This run uses the IHP SG13G2 PDK with a modified .lib file. The gates' delay, capacitance and power values were changed, so the results differ from those of the original IHP SG13G2. The other PDK files (.lef, .gds, wire RC) are unchanged.

**src/rtl/anim_step_sequencer.sv**
```systemverilog
// Animation step index generator: programmable prescaler driving a wrap-around
// 3-bit up/down counter with hold/single-step and one-shot modes.
// Optional ANIM_STEP_SYNC_EN adds a 2-flop synchronizer on i_step (latency 3 instead of 1).
module anim_step_sequencer #(
  parameter int BASE_DIV = 1000000,
  parameter int PRESC_W  = 20
) (
  input  logic       i_clk,
  input  logic       i_rst_n,
  input  logic       i_run,
  input  logic       i_dir,
  input  logic [2:0] i_speed,
  input  logic       i_oneshot,
  input  logic       i_step,
  input  logic       i_clear,
  output logic [2:0] o_count,
  output logic       o_tick,
  output logic       o_wrap,
  output logic       o_busy
);

  typedef enum logic [1:0] {
    S_HOLD = 2'd0,
    S_RUN  = 2'd1,
    S_DONE = 2'd2
  } state_t;

  state_t             state_q, state_d;
  logic [PRESC_W-1:0] presc_q, presc_d;
  logic [2:0]         count_q, count_d;
  logic               tick_q, tick_d;
  logic               wrap_q, wrap_d;
  logic               busy_q, busy_d;
  logic               step_prev_q, step_prev_d;

  logic               step_cur;
  logic               step_rise;
  logic [PRESC_W-1:0] terminal;
  logic               run_adv;
  logic               hold_adv;
  logic               advance;
  logic               wraps;
  logic [2:0]         next_count;

`ifdef ANIM_STEP_SYNC_EN
  logic [1:0] sync_q, sync_d;

  always_comb begin
    sync_d   = {sync_q[0], i_step};
    step_cur = sync_q[1];
  end

  always_ff @(posedge i_clk or negedge i_rst_n) begin
    if (!i_rst_n) begin
      sync_q <= 2'b00;
    end else begin
      sync_q <= sync_d;
    end
  end
`else
  always_comb begin
    step_cur = i_step;
  end
`endif

  // Terminal count follows i_speed combinationally so a speed change takes
  // effect on the very next prescaler update.
  always_comb begin
    terminal = PRESC_W'((BASE_DIV >> i_speed) - 1);
  end

  always_comb begin
    step_prev_d = step_cur;
    step_rise   = step_cur & ~step_prev_q;

    run_adv  = (state_q == S_RUN) && (presc_q == terminal);
    hold_adv = (state_q == S_HOLD) && step_rise;
    advance  = (run_adv || hold_adv) && !i_clear;

    next_count = i_dir ? (count_q - 3'd1) : (count_q + 3'd1);
    wraps      = i_dir ? (count_q == 3'd0) : (count_q == 3'd7);

    // Prescaler overshoot after a speed change clears without advancing.
    presc_d = presc_q;
    if (state_q != S_RUN || i_clear) begin
      presc_d = '0;
    end else if (presc_q >= terminal) begin
      presc_d = '0;
    end else begin
      presc_d = presc_q + 1'b1;
    end

    count_d = count_q;
    if (i_clear) begin
      count_d = 3'd0;
    end else if (advance) begin
      count_d = next_count;
    end

    tick_d = advance;
    wrap_d = advance && wraps;
    busy_d = (state_q == S_RUN);
  end

  always_comb begin
    state_d = state_q;
    case (state_q)
      S_HOLD: begin
        if (i_run) begin
          state_d = S_RUN;
        end
      end
      S_RUN: begin
        if (!i_run) begin
          state_d = S_HOLD;
        end else if (i_oneshot && advance && wraps) begin
          state_d = S_DONE;
        end
      end
      S_DONE: begin
        if (!i_run) begin
          state_d = S_HOLD;
        end
      end
      default: begin
        state_d = S_HOLD;
      end
    endcase
  end

  always_ff @(posedge i_clk or negedge i_rst_n) begin
    if (!i_rst_n) begin
      state_q     <= S_HOLD;
      presc_q     <= '0;
      count_q     <= 3'd0;
      tick_q      <= 1'b0;
      wrap_q      <= 1'b0;
      busy_q      <= 1'b0;
      step_prev_q <= 1'b0;
    end else begin
      state_q     <= state_d;
      presc_q     <= presc_d;
      count_q     <= count_d;
      tick_q      <= tick_d;
      wrap_q      <= wrap_d;
      busy_q      <= busy_d;
      step_prev_q <= step_prev_d;
    end
  end

  assign o_count = count_q;
  assign o_tick  = tick_q;
  assign o_wrap  = wrap_q;
  assign o_busy  = busy_q;

endmodule

```
**config.mk**
```make
export PLATFORM = ihp-sg13g2
export DESIGN_NAME = anim_step_sequencer
export DESIGN_NICKNAME = d
export VERILOG_FILES = /design/src/rtl/anim_step_sequencer.sv
export SDC_FILE = /design/constraint.sdc
export NUM_CORES = 1
export LEC_CHECK = 0
export BUFFER_PORTS_ARGS = -buffer_cell sg13g2_buf_4
export CORE_MARGIN = 17
export CORE_UTILIZATION = 43
export DETAILED_ROUTE_END_ITERATION = 12
export LIB_FILES = /design/modified/sg13g2_stdcell_typ_1p20V_25C.lib
export PLACE_DENSITY_LB_ADDON = 0.3
export SYNTH_ARGS = -nofsm -noshare
export SYNTH_HDL_FRONTEND = slang
export SYNTH_SLANG_ARGS = --single-unit
```
**constraint.sdc**
```tcl
create_clock -name i_clk -period 4.5 [get_ports i_clk]
set_input_delay 0.225 -clock i_clk [delete_from_list [all_inputs] [get_ports i_clk]]
set_output_delay 0.225 -clock i_clk [all_outputs]
set_load 0.01 [all_outputs]
```
**ihp-sg13g2_excerpts/config.mk**
```make
# Excerpt of ihp-sg13g2/config.mk
# The design's config.mk overrides what is set with ?=.
export DONT_USE_CELLS += \
sg13g2_lgcp_1 \
sg13g2_sighold \
sg13g2_slgcp_1 \
sg13g2_dfrbp_2
export CORE_MARGIN ?= 17.5
export PLACE_DENSITY ?= 0.65
export MIN_ROUTING_LAYER    ?= Metal2
export MAX_ROUTING_LAYER    ?= Metal5
```
**ihp-sg13g2_excerpts/tech.lef**
```lef
# Excerpt of ihp-sg13g2/lef/sg13g2_tech.lef
LAYER Metal2
  TYPE ROUTING ;
  DIRECTION VERTICAL ;
  PITCH 0.48 ;
  WIDTH 0.20 ;
END Metal2
LAYER Metal3
  TYPE ROUTING ;
  DIRECTION HORIZONTAL ;
  PITCH 0.42 ;
  WIDTH 0.20 ;
END Metal3
LAYER Metal4
  TYPE ROUTING ;
  DIRECTION VERTICAL ;
  PITCH 0.48 ;
  WIDTH 0.20 ;
END Metal4
LAYER Metal5
  TYPE ROUTING ;
  DIRECTION HORIZONTAL ;
  PITCH 0.42 ;
  WIDTH 0.20 ;
END Metal5
# Excerpt of ihp-sg13g2/lef/sg13g2_stdcell.lef
SITE CoreSite
  CLASS CORE ;
  SIZE 0.48 BY 3.78 ;
END CoreSite
```
**ihp-sg13g2_excerpts/setRC.tcl**
```tcl
# Excerpt of ihp-sg13g2/setRC.tcl
# kohm/um and pF/um, for estimates until the routed wires are extracted.
set_layer_rc -layer Metal2 -resistance 2.53519E-03 -capacitance 1.69121E-04
set_layer_rc -layer Metal3 -resistance 1.54329E-03 -capacitance 1.82832E-04
set_layer_rc -layer Metal4 -resistance 6.31424E-04 -capacitance 1.66454E-04
set_layer_rc -layer Metal5 -resistance 6.84051E-04 -capacitance 8.57431E-05
set_wire_rc -signal -resistance 2.07259E-03 -capacitance 1.73072E-04
set_wire_rc -clock -resistance 2.48603E-03 -capacitance 1.44812E-04
```
**ihp-sg13g2_excerpts/modified/cells.lib**
```liberty
/* modified .lib (not the original values) */
/* An excerpt, not the whole library; the values are the modified ones that the flow read. Cells:
   for some kinds of gate, the type with the most total area after synthesis (run 1). Some cells of
   the worst setup path after layout (run 1) are included. Some of that path's arcs have their delay
   table, with only the index points near the path's slews and loads. Of an arc's conditions, only
   those that set its delay on the path are kept. The other tables are samples, cut to their first
   index points. Other cells, attributes and tables are omitted. */
/* /design/modified/sg13g2_stdcell_typ_1p20V_25C.lib (modified) */
library (sg13g2_stdcell_typ_1p20V_25C) {
  delay_model : table_lookup;
  capacitive_load_unit (1,pf);
  leakage_power_unit : "1pW";
  time_unit : "1ns";
  voltage_unit : "1V";
  nom_voltage : 1.2;
  power_lut_template (POWER_7x7ds1) {
    variable_1 : input_transition_time;
    variable_2 : total_output_net_capacitance;
  }
  lu_table_template (TIMING_DELAY_7x7ds1) {
    variable_1 : input_net_transition;
    variable_2 : total_output_net_capacitance;
  }
  power_lut_template (passive_POWER_7x1ds1) {
    variable_1 : input_transition_time;
  }
  cell (sg13g2_a21oi_1) {
    area : 9.072;
    cell_leakage_power : 116.767;
    pin (Y) {
      direction : "output";
      function : "!((A1*A2)+B1)";
      max_capacitance : 0.3;
      timing () {
        related_pin : "A1";
        timing_sense : negative_unate;
        timing_type : combinational;
        cell_fall (TIMING_DELAY_7x7ds1) {
          index_1 ("0.3294, 0.6408, 1.263");
          index_2 ("0.001, 0.0234, 0.039");
          values ( \
            "0.200704, 0.486436, 0.628625", \
            "0.263814, 0.642716, 0.822163", \
            "0.348243, 0.865512, 1.10169" \
          );
        }
      }
    }
    pin (A1) {
      direction : "input";
      capacitance : 0.00370712;
    }
    pin (A2) {
      direction : "input";
      capacitance : 0.00375087;
    }
    pin (B1) {
      direction : "input";
      capacitance : 0.0035403;
    }
  }
  cell (sg13g2_and2_1) {
    area : 9.072;
    cell_leakage_power : 122.473;
    pin (X) {
      direction : "output";
      function : "(A*B)";
      max_capacitance : 0.3;
      timing () {
        related_pin : "A";
        timing_sense : positive_unate;
        timing_type : combinational;
        cell_rise (TIMING_DELAY_7x7ds1) {
          index_1 ("0.0186, 0.0966, 0.174");
          index_2 ("0.001, 0.0234");
          values ( \
            "0.104087, 0.212079", \
            "0.154625, 0.264145", \
            "0.187789, 0.298606" \
          );
        }
      }
    }
    pin (A) {
      direction : "input";
      capacitance : 0.0029748;
    }
    pin (B) {
      direction : "input";
      capacitance : 0.00296726;
    }
  }
  cell (sg13g2_buf_1) {
    area : 7.2576;
    pin (X) {
      direction : "output";
      function : "A";
      max_capacitance : 0.3;
      timing () {
        related_pin : "A";
        timing_sense : positive_unate;
        timing_type : combinational;
        cell_rise (TIMING_DELAY_7x7ds1) {
          index_1 ("0.3294, 0.6408");
          index_2 ("0.0234, 0.039, 0.0648");
          values ( \
            "0.302029, 0.366817, 0.473518", \
            "0.371022, 0.435254, 0.541819" \
          );
        }
        cell_fall (TIMING_DELAY_7x7ds1) {
          index_1 ("0.0186, 0.0966");
          index_2 ("0.001, 0.0234, 0.039, 0.0648");
          values ( \
            "0.0785205, 0.160758, 0.212733, 0.29825", \
            "0.127367, 0.211783, 0.263857, 0.349442" \
          );
        }
      }
    }
    pin (A) {
      direction : "input";
      capacitance : 0.00294241;
    }
  }
  cell (sg13g2_buf_2) {
    area : 9.072;
    cell_leakage_power : 168.837;
    pin (X) {
      direction : "output";
      function : "A";
      max_capacitance : 0.6;
    }
    pin (A) {
      direction : "input";
      capacitance : 0.00340504;
    }
  }
  cell (sg13g2_buf_4) {
    area : 14.5152;
    pin (X) {
      direction : "output";
      function : "A";
      max_capacitance : 1.2;
      timing () {
        related_pin : "A";
        timing_sense : positive_unate;
        timing_type : combinational;
        cell_fall (TIMING_DELAY_7x7ds1) {
          index_1 ("0.0186, 0.0966");
          index_2 ("0.001, 0.0936");
          values ( \
            "0.0930425, 0.188703", \
            "0.148769, 0.245932" \
          );
        }
      }
    }
    pin (A) {
      direction : "input";
      capacitance : 0.00481279;
    }
  }
  cell (sg13g2_dfrbpq_1) {
    area : 48.9888;
    cell_leakage_power : 387.992;
    pin (Q) {
      direction : "output";
      function : "IQ";
      max_capacitance : 0.3;
      timing () {
        related_pin : "CLK";
        timing_sense : non_unate;
        timing_type : rising_edge;
        cell_rise (TIMING_DELAY_7x7ds1) {
          index_1 ("0.0186, 0.0966");
          index_2 ("0.001, 0.0234, 0.039");
          values ( \
            "0.167254, 0.237065, 0.283413", \
            "0.207455, 0.277881, 0.324353" \
          );
        }
      }
    }
    pin (CLK) {
      direction : "input";
      capacitance : 0.00321283;
      internal_power () {
        rise_power (passive_POWER_7x1ds1) {
          index_1 ("0.0186, 0.0966");
          values ( \
            "0.015576, 0.0150313" \
          );
        }
      }
    }
    pin (D) {
      direction : "input";
      capacitance : 0.00164676;
    }
    pin (RESET_B) {
      direction : "input";
      capacitance : 0.00590053;
    }
    ff (IQ,IQN) {
      clear : "RESET_B'";
      clocked_on : "CLK";
      next_state : "D";
    }
  }
  cell (sg13g2_inv_1) {
    area : 5.4432;
    cell_leakage_power : 94.5048;
    pin (Y) {
      direction : "output";
      function : "!(A)";
      max_capacitance : 0.3;
      timing () {
        related_pin : "A";
        timing_sense : negative_unate;
        timing_type : combinational;
        cell_rise (TIMING_DELAY_7x7ds1) {
          index_1 ("0.0186, 0.0966, 0.174");
          index_2 ("0.001, 0.0234");
          values ( \
            "0.0201534, 0.083199", \
            "0.0390367, 0.124831", \
            "0.0484701, 0.157809" \
          );
        }
      }
    }
    pin (A) {
      direction : "input";
      capacitance : 0.0029248;
    }
  }
  cell (sg13g2_mux2_1) {
    area : 18.144;
    cell_leakage_power : 273.436;
    pin (X) {
      direction : "output";
      function : "(!S*A0)+(S*A1)";
      max_capacitance : 0.3;
      timing () {
        related_pin : "A0";
        timing_sense : positive_unate;
        timing_type : combinational;
        cell_rise (TIMING_DELAY_7x7ds1) {
          index_1 ("0.0186, 0.0966");
          index_2 ("0.001, 0.0234, 0.039");
          values ( \
            "0.136084, 0.257728, 0.334189", \
            "0.197257, 0.319473, 0.3961" \
          );
        }
      }
    }
    pin (A0) {
      direction : "input";
      capacitance : 0.00325324;
    }
    pin (A1) {
      direction : "input";
      capacitance : 0.00337499;
    }
    pin (S) {
      direction : "input";
      capacitance : 0.00590886;
    }
  }
  cell (sg13g2_nand2_1) {
    area : 7.2576;
    cell_leakage_power : 107.244;
    pin (Y) {
      direction : "output";
      function : "!(A*B)";
      max_capacitance : 0.3;
    }
    pin (A) {
      direction : "input";
      capacitance : 0.00297251;
    }
    pin (B) {
      direction : "input";
      capacitance : 0.00306746;
    }
  }
  cell (sg13g2_nand4_1) {
    area : 10.8864;
    pin (Y) {
      direction : "output";
      function : "!(A*B*C*D)";
      max_capacitance : 0.3;
      timing () {
        related_pin : "D";
        timing_sense : negative_unate;
        timing_type : combinational;
        cell_fall (TIMING_DELAY_7x7ds1) {
          index_1 ("0.0966, 0.174");
          index_2 ("0.001, 0.0234");
          values ( \
            "0.120761, 0.321883", \
            "0.140415, 0.347914" \
          );
        }
      }
    }
    pin (A) {
      direction : "input";
      capacitance : 0.00295716;
    }
    pin (B) {
      direction : "input";
      capacitance : 0.00310065;
    }
    pin (C) {
      direction : "input";
      capacitance : 0.00311994;
    }
    pin (D) {
      direction : "input";
      capacitance : 0.00308932;
    }
  }
  cell (sg13g2_nor2_1) {
    area : 7.2576;
    cell_leakage_power : 71.3142;
    pin (Y) {
      direction : "output";
      function : "!(A+B)";
      max_capacitance : 0.3;
      timing () {
        related_pin : "A";
        timing_sense : negative_unate;
        timing_type : combinational;
        cell_fall (TIMING_DELAY_7x7ds1) {
          index_1 ("0.0966, 0.174, 0.3294");
          index_2 ("0.001, 0.0234, 0.039");
          values ( \
            "0.0833275, 0.19966, 0.259887", \
            "0.107751, 0.257005, 0.327323", \
            "0.140439, 0.343521, 0.433063" \
          );
        }
      }
      internal_power () {
        related_pin : "B";
        rise_power (POWER_7x7ds1) {
          index_1 ("0.0186, 0.0966");
          index_2 ("0.001, 0.0234, 0.039");
          values ( \
            "0.00255497, 0.00303285, 0.00303571", \
            "0.00245955, 0.00274313, 0.00278376" \
          );
        }
      }
    }
    pin (A) {
      direction : "input";
      capacitance : 0.00291905;
    }
    pin (B) {
      direction : "input";
      capacitance : 0.0028023;
    }
  }
  cell (sg13g2_o21ai_1) {
    area : 9.072;
    cell_leakage_power : 97.5128;
    pin (Y) {
      direction : "output";
      function : "!((A1+A2)*B1)";
      max_capacitance : 0.3;
      timing () {
        related_pin : "B1";
        timing_sense : negative_unate;
        timing_type : combinational;
        when : "(!A1 * A2)";
        cell_rise (TIMING_DELAY_7x7ds1) {
          index_1 ("0.174, 0.3294");
          index_2 ("0.001, 0.0234");
          values ( \
            "0.0743896, 0.218305", \
            "0.0955059, 0.287475" \
          );
        }
      }
      internal_power () {
        related_pin : "B1";
        rise_power (POWER_7x7ds1) {
          index_1 ("0.0186, 0.0966");
          index_2 ("0.001, 0.0234, 0.039");
          values ( \
            "0.001519, 0.00197964, 0.0019728", \
            "0.00138144, 0.00176794, 0.00180289" \
          );
        }
      }
    }
    pin (A1) {
      direction : "input";
      capacitance : 0.00360756;
    }
    pin (A2) {
      direction : "input";
      capacitance : 0.00357444;
    }
    pin (B1) {
      direction : "input";
      capacitance : 0.0034343;
    }
  }
  cell (sg13g2_or2_1) {
    area : 9.072;
    cell_leakage_power : 152.81;
    pin (X) {
      direction : "output";
      function : "(A+B)";
      max_capacitance : 0.3;
      timing () {
        related_pin : "A";
        timing_sense : positive_unate;
        timing_type : combinational;
        cell_rise (TIMING_DELAY_7x7ds1) {
          index_1 ("0.0186, 0.0966, 0.174");
          index_2 ("0.001, 0.0234, 0.039");
          values ( \
            "0.074404, 0.16149, 0.218822", \
            "0.12346, 0.211237, 0.268638", \
            "0.155096, 0.24402, 0.301368" \
          );
        }
      }
    }
    pin (A) {
      direction : "input";
      capacitance : 0.00227125;
    }
    pin (B) {
      direction : "input";
      capacitance : 0.00211335;
    }
  }
  cell (sg13g2_xnor2_1) {
    area : 14.5152;
    cell_leakage_power : 194.767;
    pin (Y) {
      direction : "output";
      function : "!(A^B)";
      max_capacitance : 0.3;
      timing () {
        related_pin : "A";
        timing_sense : non_unate;
        timing_type : combinational;
        cell_rise (TIMING_DELAY_7x7ds1) {
          index_1 ("0.0186, 0.0966");
          index_2 ("0.001, 0.0234, 0.039");
          values ( \
            "0.0576599, 0.1976, 0.292928", \
            "0.0868541, 0.231698, 0.327412" \
          );
        }
      }
    }
    pin (A) {
      direction : "input";
      capacitance : 0.00522826;
    }
    pin (B) {
      direction : "input";
      capacitance : 0.00473213;
    }
  }
}
```
The following results are with the modified .lib, not the original.
* Yosys cells after proc, flatten, opt, wreduce, memory -nomap -nowiden
Cells that the tools add are included.
Operators by class: add/subtract/negate cells 4, order comparisons 1, equality and inequality tests 8, shifts and indexed selects 1, mux-type cells 11, bitwise operators 2, reductions and logical operators 13
Operator list (number):
- $mux W20 | 2
- $add A20 B1 Y20 const B | 1
- $eq A20 B20 Y1 | 1
- $ge A20 B20 Y1 | 1
- $shr A20 B3 Y20 const A | 1
- $sub A20 B2 Y20 const B | 1
- $mux W3 | 3
- $mux W2 | 4
- $logic_and A1 B1 Y1 | 6
- $pmux W2 S3 | 1
- $ne A2 B2 Y1 const B | 2
- $add A3 B1 Y3 const B | 1
- $eq A3 B3 Y1 const B | 1
- $logic_not A3 Y1 | 1
- $ne A3 B2 Y1 const B | 1
- $reduce_and A3 Y1 | 1
- $sub A3 B1 Y3 const B | 1
- $eq A2 B1 Y1 const B | 1
- $eq A2 B2 Y1 const B | 1
- $logic_not A2 Y1 | 1
- $logic_or A1 B1 Y1 | 2
- $ne A2 B1 Y1 const B | 1
- $reduce_bool A2 Y1 | 1
- $and A1 B1 Y1 | 1
- 3 further kinds | 3
Word-level totals: register bits 29, bits of input ports 10, output and inout bits 6

* Longest topological paths before layout
Gate-level depths: netlist (run 1).
word-level depth 11, gate-level depth with buffers 10, gate-level depth less buffers 8

* Least setup slack after synthesis (run 1)
OpenSTA, ideal clock, no wires.
path kind register to register, from reg presc_q[0], to reg presc_q[19], library setup time 139 ps, arrival time 2380 ps, data required time 4361 ps, path slack 1981 ps, cell stages (with the launch flop) 10, period minus slack after synthesis 2519 ps, path through dfrbpq_1 > and3_1 > buf_4 > and4_1 > and3_2 > and4_1 > and3_2 > and4_2 > a21oi_2 > nor2_2
On the way: cells in the longest elaborated chain, start to end 3, elaborated cells between the ends (all ways) 4, classes of those cells 1 x add/sub; 1 x order compare; 2 x mux
Ends and longest elaborated chain:
- from (decl) | line 29 | logic [PRESC_W-1:0] presc_q, presc_d;
- from (signal assigned) | line 142 | presc_q <= presc_d;
- $add A20 B1 Y20 or $ge A20 B20 Y1 (tied branches) | line 90, 87
- $mux W20 * | line 87 | end else if (presc_q >= terminal) begin
- $mux W20 * | line 85 | if (state_q != S_RUN || i_clear) begin
- via presc_d[19] | line 29
Mark *: on every way through the listed nets, which the timed path passes. The rest lies on a longest branch. A chain may end at the register's enable or synchronous reset.

* Final worst setup path (run 1)
from in i_speed[1], to reg presc_q[3]
On the way: cells in the longest elaborated chain, start to end 5
Ends and longest elaborated chain:
- from (decl) | line 12 | input logic [2:0] i_speed,
- $shr A20 B3 Y20 | line 69 | terminal = PRESC_W'((BASE_DIV >> i_speed) - 1);
- $sub A20 B2 Y20 | line 69
- $ge A20 B20 Y1 | line 87
- $mux W20 | line 87
- $mux W20 | line 85
- via presc_d[3] | line 29
The timed path passes the listed nets, and every way through them passes these cells.

* Cells and area after synthesis (run 1), for the excerpt's cell types
Cells by type:
- dfrbpq_1 | number 29, area 1420.7 um^2
- nor2_1 | number 38, area 275.8 um^2
- o21ai_1 | number 24, area 217.7 um^2
- a21oi_1 | number 22, area 199.6 um^2
- xnor2_1 | number 12, area 174.2 um^2
- nand2_1 | number 14, area 101.6 um^2
- buf_2 | number 7, area 63.5 um^2
- or2_1 | number 7, area 63.5 um^2
- inv_1 | number 11, area 59.9 um^2
- mux2_1 | number 3, area 54.4 um^2
- and2_1 | number 5, area 45.4 um^2
- nand4_1 | number 3, area 32.7 um^2
- buf_1 | number 4, area 29.0 um^2
- buf_4 | number 2, area 29.0 um^2
- other types (19) | number 91, area 1054.0 um^2
- total | number 272, area 3820.9 um^2

* Cell delays on the worst setup path of the routed design (run 1)
Loads are pin plus wire capacitance. Wire resistance can move a delay away from a plain table lookup.
Launch: path kind input to register, input arrival 0.2250 ns
Arcs:
- buf_4 | arc A->X, edge in and out fall->fall, wire delay to the input 0.0000 ns, input transition 0.0001 ns, fanout 6, load capacitance 0.0274 pF, cell delay 0.1067 ns, output arrival 0.3317 ns
- buf_2 | arc A->X, edge in and out fall->fall, wire delay to the input 0.0007 ns, input transition 0.0504 ns, fanout 8, load capacitance 0.0290 pF, cell delay 0.1692 ns, output arrival 0.5016 ns
- buf_1 | arc A->X, edge in and out fall->fall, wire delay to the input 0.0003 ns, input transition 0.0843 ns, fanout 7, load capacitance 0.0255 pF, cell delay 0.2105 ns, output arrival 0.7124 ns
- nor3_1 | arc B->Y, edge in and out fall->rise, wire delay to the input 0.0002 ns, input transition 0.1271 ns, fanout 5, load capacitance 0.0269 pF, cell delay 0.5504 ns, output arrival 1.2631 ns
- a21oi_1 | arc A1->Y, edge in and out rise->fall, wire delay to the input 0.0002 ns, input transition 0.5834 ns, fanout 1, load capacitance 0.0045 pF, cell delay 0.3093 ns, output arrival 1.5726 ns
- o21ai_1 | arc B1->Y, edge in and out fall->rise, wire delay to the input 0.0000 ns, input transition 0.2329 ns, fanout 1, load capacitance 0.0038 pF, cell delay 0.1030 ns, output arrival 1.6756 ns
- nand4_1 | arc D->Y, edge in and out rise->fall, wire delay to the input 0.0000 ns, input transition 0.1063 ns, fanout 2, load capacitance 0.0163 pF, cell delay 0.2609 ns, output arrival 1.9366 ns
- a21o_1 | arc A2->X, edge in and out fall->fall, wire delay to the input 0.0003 ns, input transition 0.2868 ns, fanout 1, load capacitance 0.0044 pF, cell delay 0.3356 ns, output arrival 2.2725 ns
- a22oi_1 | arc B1->Y, edge in and out fall->rise, wire delay to the input 0.0000 ns, input transition 0.0636 ns, fanout 6, load capacitance 0.0264 pF, cell delay 0.4072 ns, output arrival 2.6797 ns
- buf_1 | arc A->X, edge in and out rise->rise, wire delay to the input 0.0003 ns, input transition 0.4466 ns, fanout 8, load capacitance 0.0363 pF, cell delay 0.3808 ns, output arrival 3.0609 ns
- nor2_1 | arc A->Y, edge in and out rise->fall, wire delay to the input 0.0008 ns, input transition 0.2312 ns, fanout 1, load capacitance 0.0041 pF, cell delay 0.1433 ns, output arrival 3.2050 ns
End of the path: arrival time 3.2051 ns, data required time 4.7268 ns, path slack 1.5217 ns

The following results are with the modified .lib, not the original.
==> results of run 1 <==
-- worst max-delay path, cell delays in order --
cell and delay, ns:
buf_4 0.11, buf_2 0.17, buf_1 0.21, nor3_1 0.55
a21oi_1 0.31, o21ai_1 0.10, nand4_1 0.26, a21o_1 0.34
a22oi_1 0.41, buf_1 0.38, nor2_1 0.14
-- placed cells by master, fill, tap and decap left out, types with 2 or more instances in the layout --
master | netlist | routed
and4_1 | 3 | 3
and2_1 | 5 | 5
inv_1 | 11 | 11
nor2_2 | 2 | 2
nor2_1 | 38 | 38
and3_1 | 3 | 3
nor3_1 | 5 | 5
a21oi_1 | 22 | 22
nor2b_1 | 16 | 16
nand4_1 | 3 | 3
a21o_1 | 7 | 7
buf_4 | 2 | 24
dfrbpq_1 | 29 | 29
nand3b_1 | 5 | 5
a22oi_1 | 5 | 5
nand3_1 | 8 | 8
buf_2 | 7 | 4
nand2b_1 | 9 | 9
nor4_1 | 2 | 2
nand2_1 | 14 | 14
xnor2_1 | 12 | 12
mux2_1 | 3 | 3
xor2_1 | 9 | 9
a221oi_1 | 8 | 8
or2_1 | 7 | 7
buf_1 | 4 | 21
o21ai_1 | 24 | 24
or3_1 | 3 | 3
and3_2 | 2 | 2
-- metal layers --
metal,up-vias,GRT usage
Metal2,937,0.154
Metal5,-,0
Metal4,0,0
Metal1,1037,-
Metal3,39,0.0969
-- area by class of cell --
| type | instances | area share |
|---|---|---|
| multi-input cells | 219 | 0.522 |
| flip-flops and latches | 29 | 0.334 |
| repair buffers | 38 | 0.0930 |
| clock buffers | 12 | 0.0371 |
| inverters | 11 | 0.0141 |
-- metrics by stage --
| stage | util | total power, mW | std cells | cell area (um^2) |
|---|---|---|---|---|
| finish | 0.501 | 0.751 | 309 | 4250 |
| global route | 0.501 | 0.772 | 309 | 4250 |
| CTS | 0.501 | 0.755 | 309 | 4250 |
| detailed placement | 0.480 | 0.570 | 296 | 4080 |
| global placement | 0.480 | 0.570 | 296 | 4080 |
| floorplan | - | 0.546 | 272 | 3820 |
-- flip-flops by register name, indices dropped and copies added, names as in the netlist --
| name | cells |
|---|---|
| o_wrap | 1 |
| step_prev_q | 1 |
| o_count | 3 |
| state_q | 2 |
| presc_q | 20 |
| o_busy | 1 |
| o_tick | 1 |
-- kinds of logic after synthesis --
logic type | Yosys count
and+or+nand+nor | 128
AOI/OAI and AO/OA | 67
DFF | 29
buffers and inverters | 24
xor gates and xnor gates | 21
muxes | 3
-- power breakdown --
group	switching, mW	internal (mW)
logic	0.0334	0.0301
registers	0.00375	0.495
clock network	0.0706	0.118
-- timing repair --
item / CTS / global route
endpoints found under the setup margin: 0 / 0
hold buffers: 1 / 0
hold endpoints to repair: 1 / 0
-- worst max path at each step --
stage | from | slack, ns | end | depth (start not counted)
after global placement | i_speed[1] | 1.27 | presc_q[16] | 11
final | i_speed[1] | 1.52 | presc_q[3] | 11
after global routing | i_speed[1] | 1.29 | presc_q[6] | 11
after CTS | i_speed[1] | 1.61 | presc_q[3] | 11
after floorplan | presc_q[0] | 1.98 | presc_q[19] | 9
after detailed placement | i_speed[1] | 1.21 | presc_q[3] | 11
==> impl_summary.md, run 1 <==
Clocking
In this run the post-CTS setup repair buffer count came out at 0. The post-cts sizing count is 0. The level count of the clock H-tree is 3. The clock input transition at the sequential cells of the worst setup and hold paths is ~0.06 ns. The clock insertion delay at the later pin of the skew report is 0.37 ns.

The number of clock buffers added by TritonCTS is 9. The number of sinks handled by clock tree synthesis is 29. The root buffer cell chosen for the clock tree is buf_4. TritonCTS built the clock tree. The clock passes through at most 2 buffers.

Routing
The DRC marker count from the first detailed-route iteration is 171. The detailed-routed wire length on Metal4 is between 150 and 200 um. The number of design rule violations left after detail routing is 0. After detailed routing, the average wire length per cell comes to 22.4 um. The post-detailed-route count of antenna-violating nets is 0. The routed layout has 2013 vias. The sum of routed wire segments on Metal2 is 3640 um.

Wires add up to between 6000 and 7000 um. The detailed-routing iteration count for the pre-antenna-repair pass is 4. The routed wire length on Metal3 is 3120 um. The ratio of routed vias to standard cells is ~6.5.

The top layer reached by signal wires is Metal4.

Yosys
The number of synthesis warnings is 1. The cell with the most instances after synthesis is nor2_1. The biggest area consumer among synthesized cells is dfrbpq_1. The commonest cells after synthesis are 38 x nor2_1, 29 x dfrbpq_1, 24 x o21ai_1. The number of storage elements in the synthesis netlist is 29. The count of different cell masters after synthesis is 33. The compound-cell area share of the yosys netlist is 0.181. The predominant post-synthesis flop cell is dfrbpq_1. The share of the Yosys chip area taken by registers is 0.372. Sorting the synthesized cells by area gives the leading types as dfrbpq_1 37%, nor2_1 7.2%, o21ai_1 5.7%. The xor-xnor portion of the synthesized cell area is 0.0798. The simple-gate area share of the yosys netlist is 0.306.

When the netlist entered floorplanning its net count stood at approximately 280. The largest family of logic cells by synthesized area is simple AND/OR/NAND/NOR gates. Dividing the synthesized area by the synthesized cell count gives 14.0 um^2. The cell count after synthesis is roughly 270. The fraction of synthesized cell area taken by the top area cell type is 0.372. The portion of synthesized area spent on multiplexers is 0.0142. The post-synthesis instance area is 3820 um^2.

Timing
The number of slew-limit violations in the final report was 0. The max-fanout violation count is 0. Setup repair after global routing left no endpoint under its margin. The worst-margin pin slew is around 0.58 ns.

On the final layout, the worst hold slack is roughly 0.09 ns. The highest achievable clock rate is between 300 and 400 MHz. The number of failing setup endpoints in the final timing report is 0. The final critical-path setup slack is 1.52 ns.

The clock period minus worst slack is just under 3 ns. The number of hold violations in the final report was 0. The sum of negative setup slack is 0 ns. Dividing the final minimum period by the clock period gives 0.662. The worst pin sits at a relative slew slack of 0.767. On the final layout, the worst clock skew is between 0.006 and 0.007 ns.

Setup path
STA classifies the critical path endpoint as a flip-flop. In this run the register-to-register setup slack is 1.71 ns. The worst register-to-register path has a depth of 8. The required time of the critical path is ~4.7 ns. STA puts the critical path data arrival time at 3.21 ns. The launching point of the worst reg2reg path is presc_q[0]. The worst register-to-register path ends at presc_q[19]. The highest fanout seen on the critical path is 8.

By startpoint and endpoint, the worst setup path is classified as in -> reg. The worst setup path is launched from a primary input.

Job
Max-cap violations in this run came to 0.

GRT
The initial antenna violation count was 0. The overflow left after global routing is 0. The number of global-route vias before repair is slightly below 2000.

The first-pass GRT wire length is 11400 um. For this run, the total global-route usage over all layers was measured as 0.0610. The largest net degree at the start of global routing is 9.

Worst hold path
The path with the worst hold slack has its endpoint at state_q[0]. The worst hold path was traced through 3 stages. The type of the worst min-delay path is in -> reg. The beginning of the worst hold path is i_run.

Floorplanning
The horizontal die dimension is ~130 um. The row count is 24. The die covers 16500 um^2.

The flow inserted 0 tap cells. The floorplan step defined a core boundary enclosing around 8500 um^2. The number of I/O pins is 16.

The initial utilization of the core area, before any placement, comes to 0.450. The height of the chip is 128 um.

Final layout
The sequential cells in the finished layout cover a total of 1420 um^2. The multi-input combinational cells in the finished layout cover a total of 2220 um^2. The final layout contains 318 nets. In the final layout, the share of cells above drive strength 1 is 0.113.

The antenna cell count is 0. The layout filler cell count is 496. The relative area change from synthesis to final layout is 11.3%.

Run status
The run finished with clean final reports.

Place
OpenSTA, run right after detailed placement, puts the worst setup slack at approximately 1.2 ns. The half-perimeter wire length after detailed placement is 5280 um. In this run the tool buffered the top-level ports with 15 buffer cells. At the end of routability-driven placement, the weighted congestion stood at approximately 0.45.

Pwr
VDD sags by at most 1650 uV. The reported leakage power is 295 nW. The power density of the placed cells is approximately 180 nW/um^2.
(Power assumes the default switching activity.)
==> inputs of run 2 (changes only) <==
- ABC_AREA: not set -> 1
- clock period: 4.5 -> 2.9 ns (I/O delays scaled with it)
The following results are with the modified .lib, not the original.
==> run 2 against run 1 <==
  * First-iteration DRC count decreased by 64%
  * Highest routed layer is now Metal5
  * Combinational power up 57%
  * Die area down 4.8%
  * Flip-flop and latch count did not move
  * Critical path depth up 6
  * Total power up 57%
  * Non-clock buffer count down 11
  * Critical path type unchanged
  * Via count shrank 8.5%
  * Utilization grew 1.1 points
==> impl_summary.md, run 2 <==
Setup path
The signal on the critical path passes through buf_4 > buf_1 > nand2_2 > inv_1 > nor2_2 > nand2_1 > nand2_1 > nand2_1 > nand4_1 > nor2_1 > nand3_1 > nand2_1 > nand3_1 > inv_1 > nand3_1 > nand2_1 > dlygate4sd3_1. The required time of the critical path is 3.15 ns. The worst setup path is of the in -> reg kind. In this design, the critical path's most frequently occurring cell is nand2_1. Grouping stages by cell kind, the critical path spends the most delay in simple AND/OR/NAND/NOR gates. The highest cell delay on the worst timing path is 0.54 ns. The combined buffer and inverter count along the critical path is 5.

The startpoint kind of the worst setup timing path is a primary input. The slowest cell on the critical path is dlygate4sd3_1. The worst setup path is captured at a flip-flop. The highest fanout seen on the critical path is 8. The arrival time of data at the critical path endpoint is 2.52 ns.

Pwr
For this design the ratio of total power to cell area is 292 nW/um^2. The reported leakage power is 269 nW. Across the VDD grid, the largest voltage drop is 3240 uV.

Floorplanning
In this run the count of I/O pins placed on the die edge is 16. The die covers 15700 um^2. The initial utilization of the core area, before any placement, comes to 0.453. The flow inserted 0 tap cells. The horizontal die dimension is 125 um.

From bottom edge to top edge, the die measures approximately 130 um. In this run the core area contains 23 standard-cell rows. The core region is 7890 um^2.

Timing
Setup violations remaining at the end of the flow were counted as 0. The final period utilization is 0.783. The relative max-transition margin is 0.843.

The number of hold violations in the final report is 0. The clock period minus worst slack is 2.27 ns. At the pin with the least slew margin, the transition time is 0.392 ns. Setup repair after global routing left no endpoint under its margin.

The number of slew-limit violations in the final report is 0. For the final database, setup skew stands at 0.0199 ns. After routing, the total negative slack on setup checks comes to 0 ns. The max-fanout violation count was 0. Based on the critical path, the design can be clocked at up to approximately 440 MHz.

Yosys
The average cell area after synthesis is ~12 um^2. The predominant post-synthesis flop cell is dfrbpq_1. The biggest area consumer among synthesized cells is dfrbpq_1.

The cell count after synthesis is between 300 and 400. Ranked by instance count, the synthesized netlist is headed by 84 x nand2_1, 74 x inv_1, 55 x nand3_1. The post-synthesis net count is about 320. The post-synthesis instance area is 3570 um^2.

In the post-synthesis netlist, the biggest area contributors are dfrbpq_1 40%, nand2_1 17%, nand3_1 14%. The number of synthesis warnings is 1. The sequential share of the synthesized area is 0.398.

The fraction of synthesized cell area taken by the top area cell type is 0.398. The number of storage elements in the synthesis netlist is 29. The count of different cell masters after synthesis is 21. The most common cell in the synthesized netlist is nand2_1.

Final layout
The layout filler cell count is between 500 and 600. Registers take between 1000 and 1500 um^2. The library cell used most frequently in the layout, excluding fill and tap cells, is nand2_1. The number of flip-flops in the largest register is 20. Summing all multi-input logic gate instances after layout gives roughly 1700 um^2. In the final layout, the share of cells above drive strength 1 is 0.102. For this run, the post-layout net count is 351. The finished cells cover slightly above 4000 um^2. The register with the most flip-flops in the final layout is presc_q. In the layout the commonest cells are 84 x nand2_1, 74 x inv_1, 55 x nand3_1.

The relative area change from synthesis to final layout is 12.9%. The antenna cell count is 0.

Place
Summing all placed instances gives a cell area of about 3800 um^2. In this run the tool buffered the top-level ports with 15 buffer cells. At the end of routability-driven placement, the weighted congestion stood at 0.456.

Detailed placement ended at an HPWL of a little under 5000 um.

Routing
After detailed routing, the Metal3 layer carries 2520 um of wire. The sum of routed wire segments on Metal2 is between 3000 and 4000 um. Dividing the detail-routed wire length by the instance count gives approximately 18 um. The post-detailed-route count of antenna-violating nets is 0. The DRC marker count from the first detailed-route iteration is 62. After detailed routing, the total wire length is ~6100 um. The via count is 1842. The detailed-routing iteration count for the pre-antenna-repair pass is 4. The detailed-routed wire length on Metal4 is ~140 um. The number of design rule violations left after detail routing is 0. The top layer reached by signal wires is Metal5. After detailed routing, the number of vias per cell comes to 5.39.

Clocking
CTS built an H-tree with a depth of 3. The number of sinks handled by clock tree synthesis is 29. The clock buffer count from CTS is 9. Clock latency on the worst-skew pair, taken at its later pin, is approximately 0.4 ns. In this run the deepest clock path goes through 2 buffers.

The clock tree from TritonCTS is built. The clock input transition at the sequential cells of the worst setup and hold paths is approximately 0.06 ns. The tree is rooted in a buf_4.

GRT
For this run, the total global-route usage over all layers was measured as 0.0585. The number of global-route vias before repair is roughly 1800. The overflow left after global routing is 0.

The initial antenna violation count is 0. The first global-routing pass estimated slightly above 10000 um of wire. The largest net degree at the start of global routing is 9.

Run status
The flow ran to the end, and the final reports show no timing, DRC or antenna violations.

Job
The number of maximum-capacitance constraint violations is 0.

Worst hold path
The type of the worst min-delay path is in -> async.
## run 2: layout make-up
type,instances,area share
Clock buffer,12,0.0391
Inverter,79,0.109
Multi-Input combinational cell,195,0.415
Sequential cell,29,0.352
Timing Repair Buffer,27,0.0846
## run 2: final timing paths
kind | from | end | slack (ns) | cells after the start
max in group asynchronous | i_rst_n | presc_q[15] | 2.03 | 3
min in group i_clk | i_clear | o_wrap | 0.08 | 4
max | i_speed[2] | state_q[1] | 0.63 | 17
min reg2reg | state_q[0] | o_busy | 0.35 | 2
max reg2reg | presc_q[16] | state_q[1] | 0.76 | 14
min | i_rst_n | presc_q[2] | 0.07 | 1
## run 2: kinds of logic (layout without fill, tap and decap cells)
logic type / Yosys count / after routing / share of synthesized area
and+or+nand+nor: 173 / 173 / 0.404
buffers and inverters: 82 / 118 / 0.134
DFF: 29 / 29 / 0.398
AOI/OAI and AO/OA: 17 / 17 / 0.0442
xor gates and xnor gates: 5 / 5 / 0.0203
## run 2: power by group
group          internal, mW  total, mW  switching (mW)
Clock                 0.183      0.296           0.113
Combinational        0.0452     0.0996          0.0543
Sequential            0.775      0.781         0.00553
## run 2: per-layer routing
metal / global-route usage / vias up
Metal1: - / 1043
Metal2: 0.151 / 765
Metal3: 0.0906 / 32
Metal4: 0 / 2
Metal5: 0 / -
## run 2: per-stage QoR
stage | instances | setup slack (ns) | total power [mW] | utilization | hold slack [ns]
after global placement | 326 | 0.597 | 0.890 | 0.483 | 0.278
after detailed placement | 326 | 0.536 | 0.891 | 0.483 | 0.275
after CTS | 342 | 0.652 | 1.19 | 0.511 | 0.0528
after floorplan | 306 | 1.16 | 0.852 | - | 0.179
after global routing | 342 | 0.426 | 1.21 | 0.511 | 0.0428
final | 342 | 0.629 | 1.18 | 0.511 | 0.0697
## run 2: repair_timing
item,CTS,global route
setup buffers,0,0
hold endpoints to repair,3,0
resized for setup,0,0
hold buffers,4,0
==> inputs of run 3 (changes only) <==
- clock period: 2.9 -> 2.2 ns (I/O delays scaled with it)
The following results are with the modified .lib, not the original.
==> run 3 against run 2 <==
  * Largest cell class unchanged
  * Global-route usage rose by 0.072 points
  * Clock power rose by 31%
  * Setup slack got worse by 0.36 ns
  * Via count rose by 0.49%
  * Critical endpoint is now presc_q[19]
  * First-iteration DRC count rose by 97%
==> impl_summary.md, run 3 (synthesized netlist as in run 2, its figures left out) <==
Routing
The detailed-routing iteration count for the pre-antenna-repair pass is 4. After detailed routing, the wire length on Metal2 is approximately 3300 um. Across all layers, the routed design uses 1851 vias. The DRC marker count from the first detailed-route iteration is ~120.

The number of design rule violations left after detail routing is 0. Dividing the detail-routed wire length by the instance count gives between 15 and 20 um. The count of nets left with antenna violations once routing finished came out at 0. The routed wire length on Metal3 is 2490 um. In the detailed route, the total length drawn on Metal4 is ~160 um. Summed over all layers, the routed wires come to 5960 um. Dividing the detail-routed via count by the number of cells gives roughly 5.3.

Place
The placer's final routability congestion estimate is roughly 0.45. Detailed placement finished with a half-perimeter wire length of 4800 um. In this run the cell area measured after placement is around 3900 um^2.

The instance count after placement with tap cells included is 331. The count of buffers added on input and output ports is 15.

Clocking
The clock tree from TritonCTS is built. The cell sitting at the root of the clock tree is a buf_4. The longest clock path from root to sink contains 2 buffers.

For the worst-skew pair, the clock arrives at the later sink with an insertion delay of roughly 0.38 ns. The clock input transition at the sequential cells of the worst setup and hold paths is 0.06 ns. The post-cts sizing count is 0.

The H-tree was split into 3 levels. The clock buffer count from CTS is 9. The clock net in this run drives a total of 29 sinks.

GRT
The first-pass GRT wire length is 10400 um. The number of global-route vias before repair is 1934. For this run, the total global-route usage over all layers was measured as 0.0592.

The initial antenna violation count is 0. The largest net degree at the start of global routing is 9. The overflow left after global routing is 0.

Setup path
The arrival time of data at the critical path endpoint is between 2 and 2.5 ns. The critical path in this run is classified as reg -> reg. The highest fanout seen on the critical path is 4. The startpoint kind of the worst setup timing path is a flip-flop.

The startpoint identified for the worst register-to-register timing path is presc_q[2]. The required time of the critical path is between 2 and 2.5 ns. The slowest cell on the critical path is dfrbpq_1. The path depth of the worst reg2reg path is 14.

Tracing the worst setup path back leads to its startpoint at presc_q[2]. The endpoint kind of the worst setup timing path is a flip-flop. The endpoint identified for the worst register-to-register timing path is presc_q[19]. The highest cell delay on the worst timing path is 0.25 ns. The signal on the critical path passes through nand3_1 > inv_2 > nand4_1 > inv_2 > nand4_1 > inv_2 > nand4_1 > inv_2 > nand4_1 > inv_2 > nand4_1 > nand2_1 > nand2_1 > inv_1. The setup check on the worst reg-to-reg path leaves a slack of 0.27 ns. The combined buffer and inverter count along the critical path is 6. Among cell families on the critical path, the largest total delay comes from simple AND/OR/NAND/NOR gates.

Pwr
The power density of the placed cells is 380 nW/um^2. Of the total power, registers draw 0.663. The clock share of power is 0.249. The total internal power is about 1.3 mW. The fraction of power spent switching nets is 0.145. The maximum resistive drop on vdd is approximately 4500 uV.

For this design the total switching power over the nets is 0.226 mW. Of the total power, combinational logic draws 0.088. The reported leakage power is 267 nW. Overall power consumption after layout is estimated at between 1.5 and 2 mW.

Floorplanning
In this run the standard cell core region covers 7890 um^2. Measured along the x axis, the die boundary spans around 130 um. During tapcell insertion the tool placed 0 well taps.

In this run the count of I/O pins placed on the die edge is 16. The initialized floorplan defines 23 standard-cell rows. The full die area is roughly 16000 um^2. The height of the chip is 125 um. The initial utilization of the core area, before any placement, comes to 0.453.

Final layout
The most frequent standard cell in the layout excluding fill and tap cells is nand2_1. The final design instance area without fill is 4080 um^2. The number of standard cells in the layout, taps in and fillers out is 347. The layout cell share with drive strength beyond 1 is 0.107.

The antenna cell count is 0. At the end of the flow, the number of nets in the layout was 356. The relative area change from synthesis to final layout is 14.3%. Ranked by flip-flop count, first place goes to presc_q.

The top cell types in the final layout, fill and taps aside, are 84 x nand2_1, 74 x inv_1, 55 x nand3_1. The layout has 507 filler cells. The register with the most flip-flops in the layout has 20 of them.

Timing
The number of slew-limit violations in the final report is 0. The max-fanout violation count is 0. Subtracting the final worst setup slack from the clock period gives 1.93 ns. For the pin with the worst max-slew slack, the measured transition is about 0.37 ns. For the final database, setup skew stands at 0.00608 ns. The number of failing setup endpoints in the final timing report is 0.

Setup repair after global routing left no endpoint under its margin. The number of hold violations in the final report is 0. In the final timing run, aggregate negative setup slack is 0 ns. The final period utilization is 0.879.

The relative max-transition margin is 0.854. Timing would allow up to 517 MHz.

Worst hold path
The type of the worst min-delay path is in -> reg. The beginning of the worst hold path is i_clear. The hold path endpoint is o_wrap. The number of cells on the worst hold path is 4.

Job
The tool flagged a number of max-cap violations equal to 0.

Run status
The flow ran to the end, and the final reports show no timing, DRC or antenna violations.
[run 3: changes by cell type in the layout (fill, tap and decap cells not counted), sizes merged]
cell / change
buf: +5
[run 3: cell type report]
cell class / count / area [um^2] / share of cell area
inverter: 79 / 439 / 0.108
timing repair buffer: 32 / 392 / 0.0960
clock buffer: 12 / 158 / 0.0386
multi-input combinational: 195 / 1670 / 0.410
sequential: 29 / 1420 / 0.348
[run 3: through the flow]
step / hold WS [ns] / setup WS [ns] / util
after floorplan: 0.144 / 0.460 / -
after global placement: 0.243 / 0.138 / 0.490
after detailed placement: 0.244 / 0.140 / 0.490
after CTS: 0.0368 / 0.234 / 0.518
after global routing: 0.0224 / 0.00995 / 0.518
final: 0.0453 / 0.265 / 0.518
[run 3: worst register-to-register path, stage delays in order (launching register included)]
cell and delay, ns:
dfrbpq_1 0.25, nand3_1 0.19, inv_2 0.06, nand4_1 0.16, inv_2 0.07, nand4_1 0.20, inv_2 0.07, nand4_1 0.16
inv_2 0.07, nand4_1 0.19, inv_2 0.09, nand4_1 0.15, nand2_1 0.08, nand2_1 0.06, inv_1 0.03
[run 3: how the worst max path moves through the flow]
stage             endpoint  slack (ns)  depth (start not counted)
2_1_floorplan  presc_q[17]        0.46                         14
3_3_place_gp   presc_q[11]        0.14                         19
3_5_place_dp    presc_q[8]        0.14                         18
4_1_cts        presc_q[19]        0.23                         14
5_1_grt        presc_q[16]        0.01                         14
6_report       presc_q[19]        0.27                         14
[run 3: layer usage]
layer   track usage  part of all wire
Metal2        0.152              0.56
Metal3       0.0924              0.42
Metal4            0             0.027
Metal5            0                 0
[run 3: power groups by stage]
stage	combinational [mW]	clock (mW)	sequential, mW
6_report	0.137	0.387	1.03
5_1_grt	0.154	0.426	1.03
4_1_cts	0.138	0.395	1.03
3_5_place_dp	0.132	0	1.05
3_3_place_gp	0.131	0	1.05
2_1_floorplan	0.0762	0	1.05
[run 3: timing repair]
item                                   CTS  global route
setup buffers                            0             0
endpoints found under the hold margin    5             0
hold buffers                             4             0
setup endpoints to repair                0             0
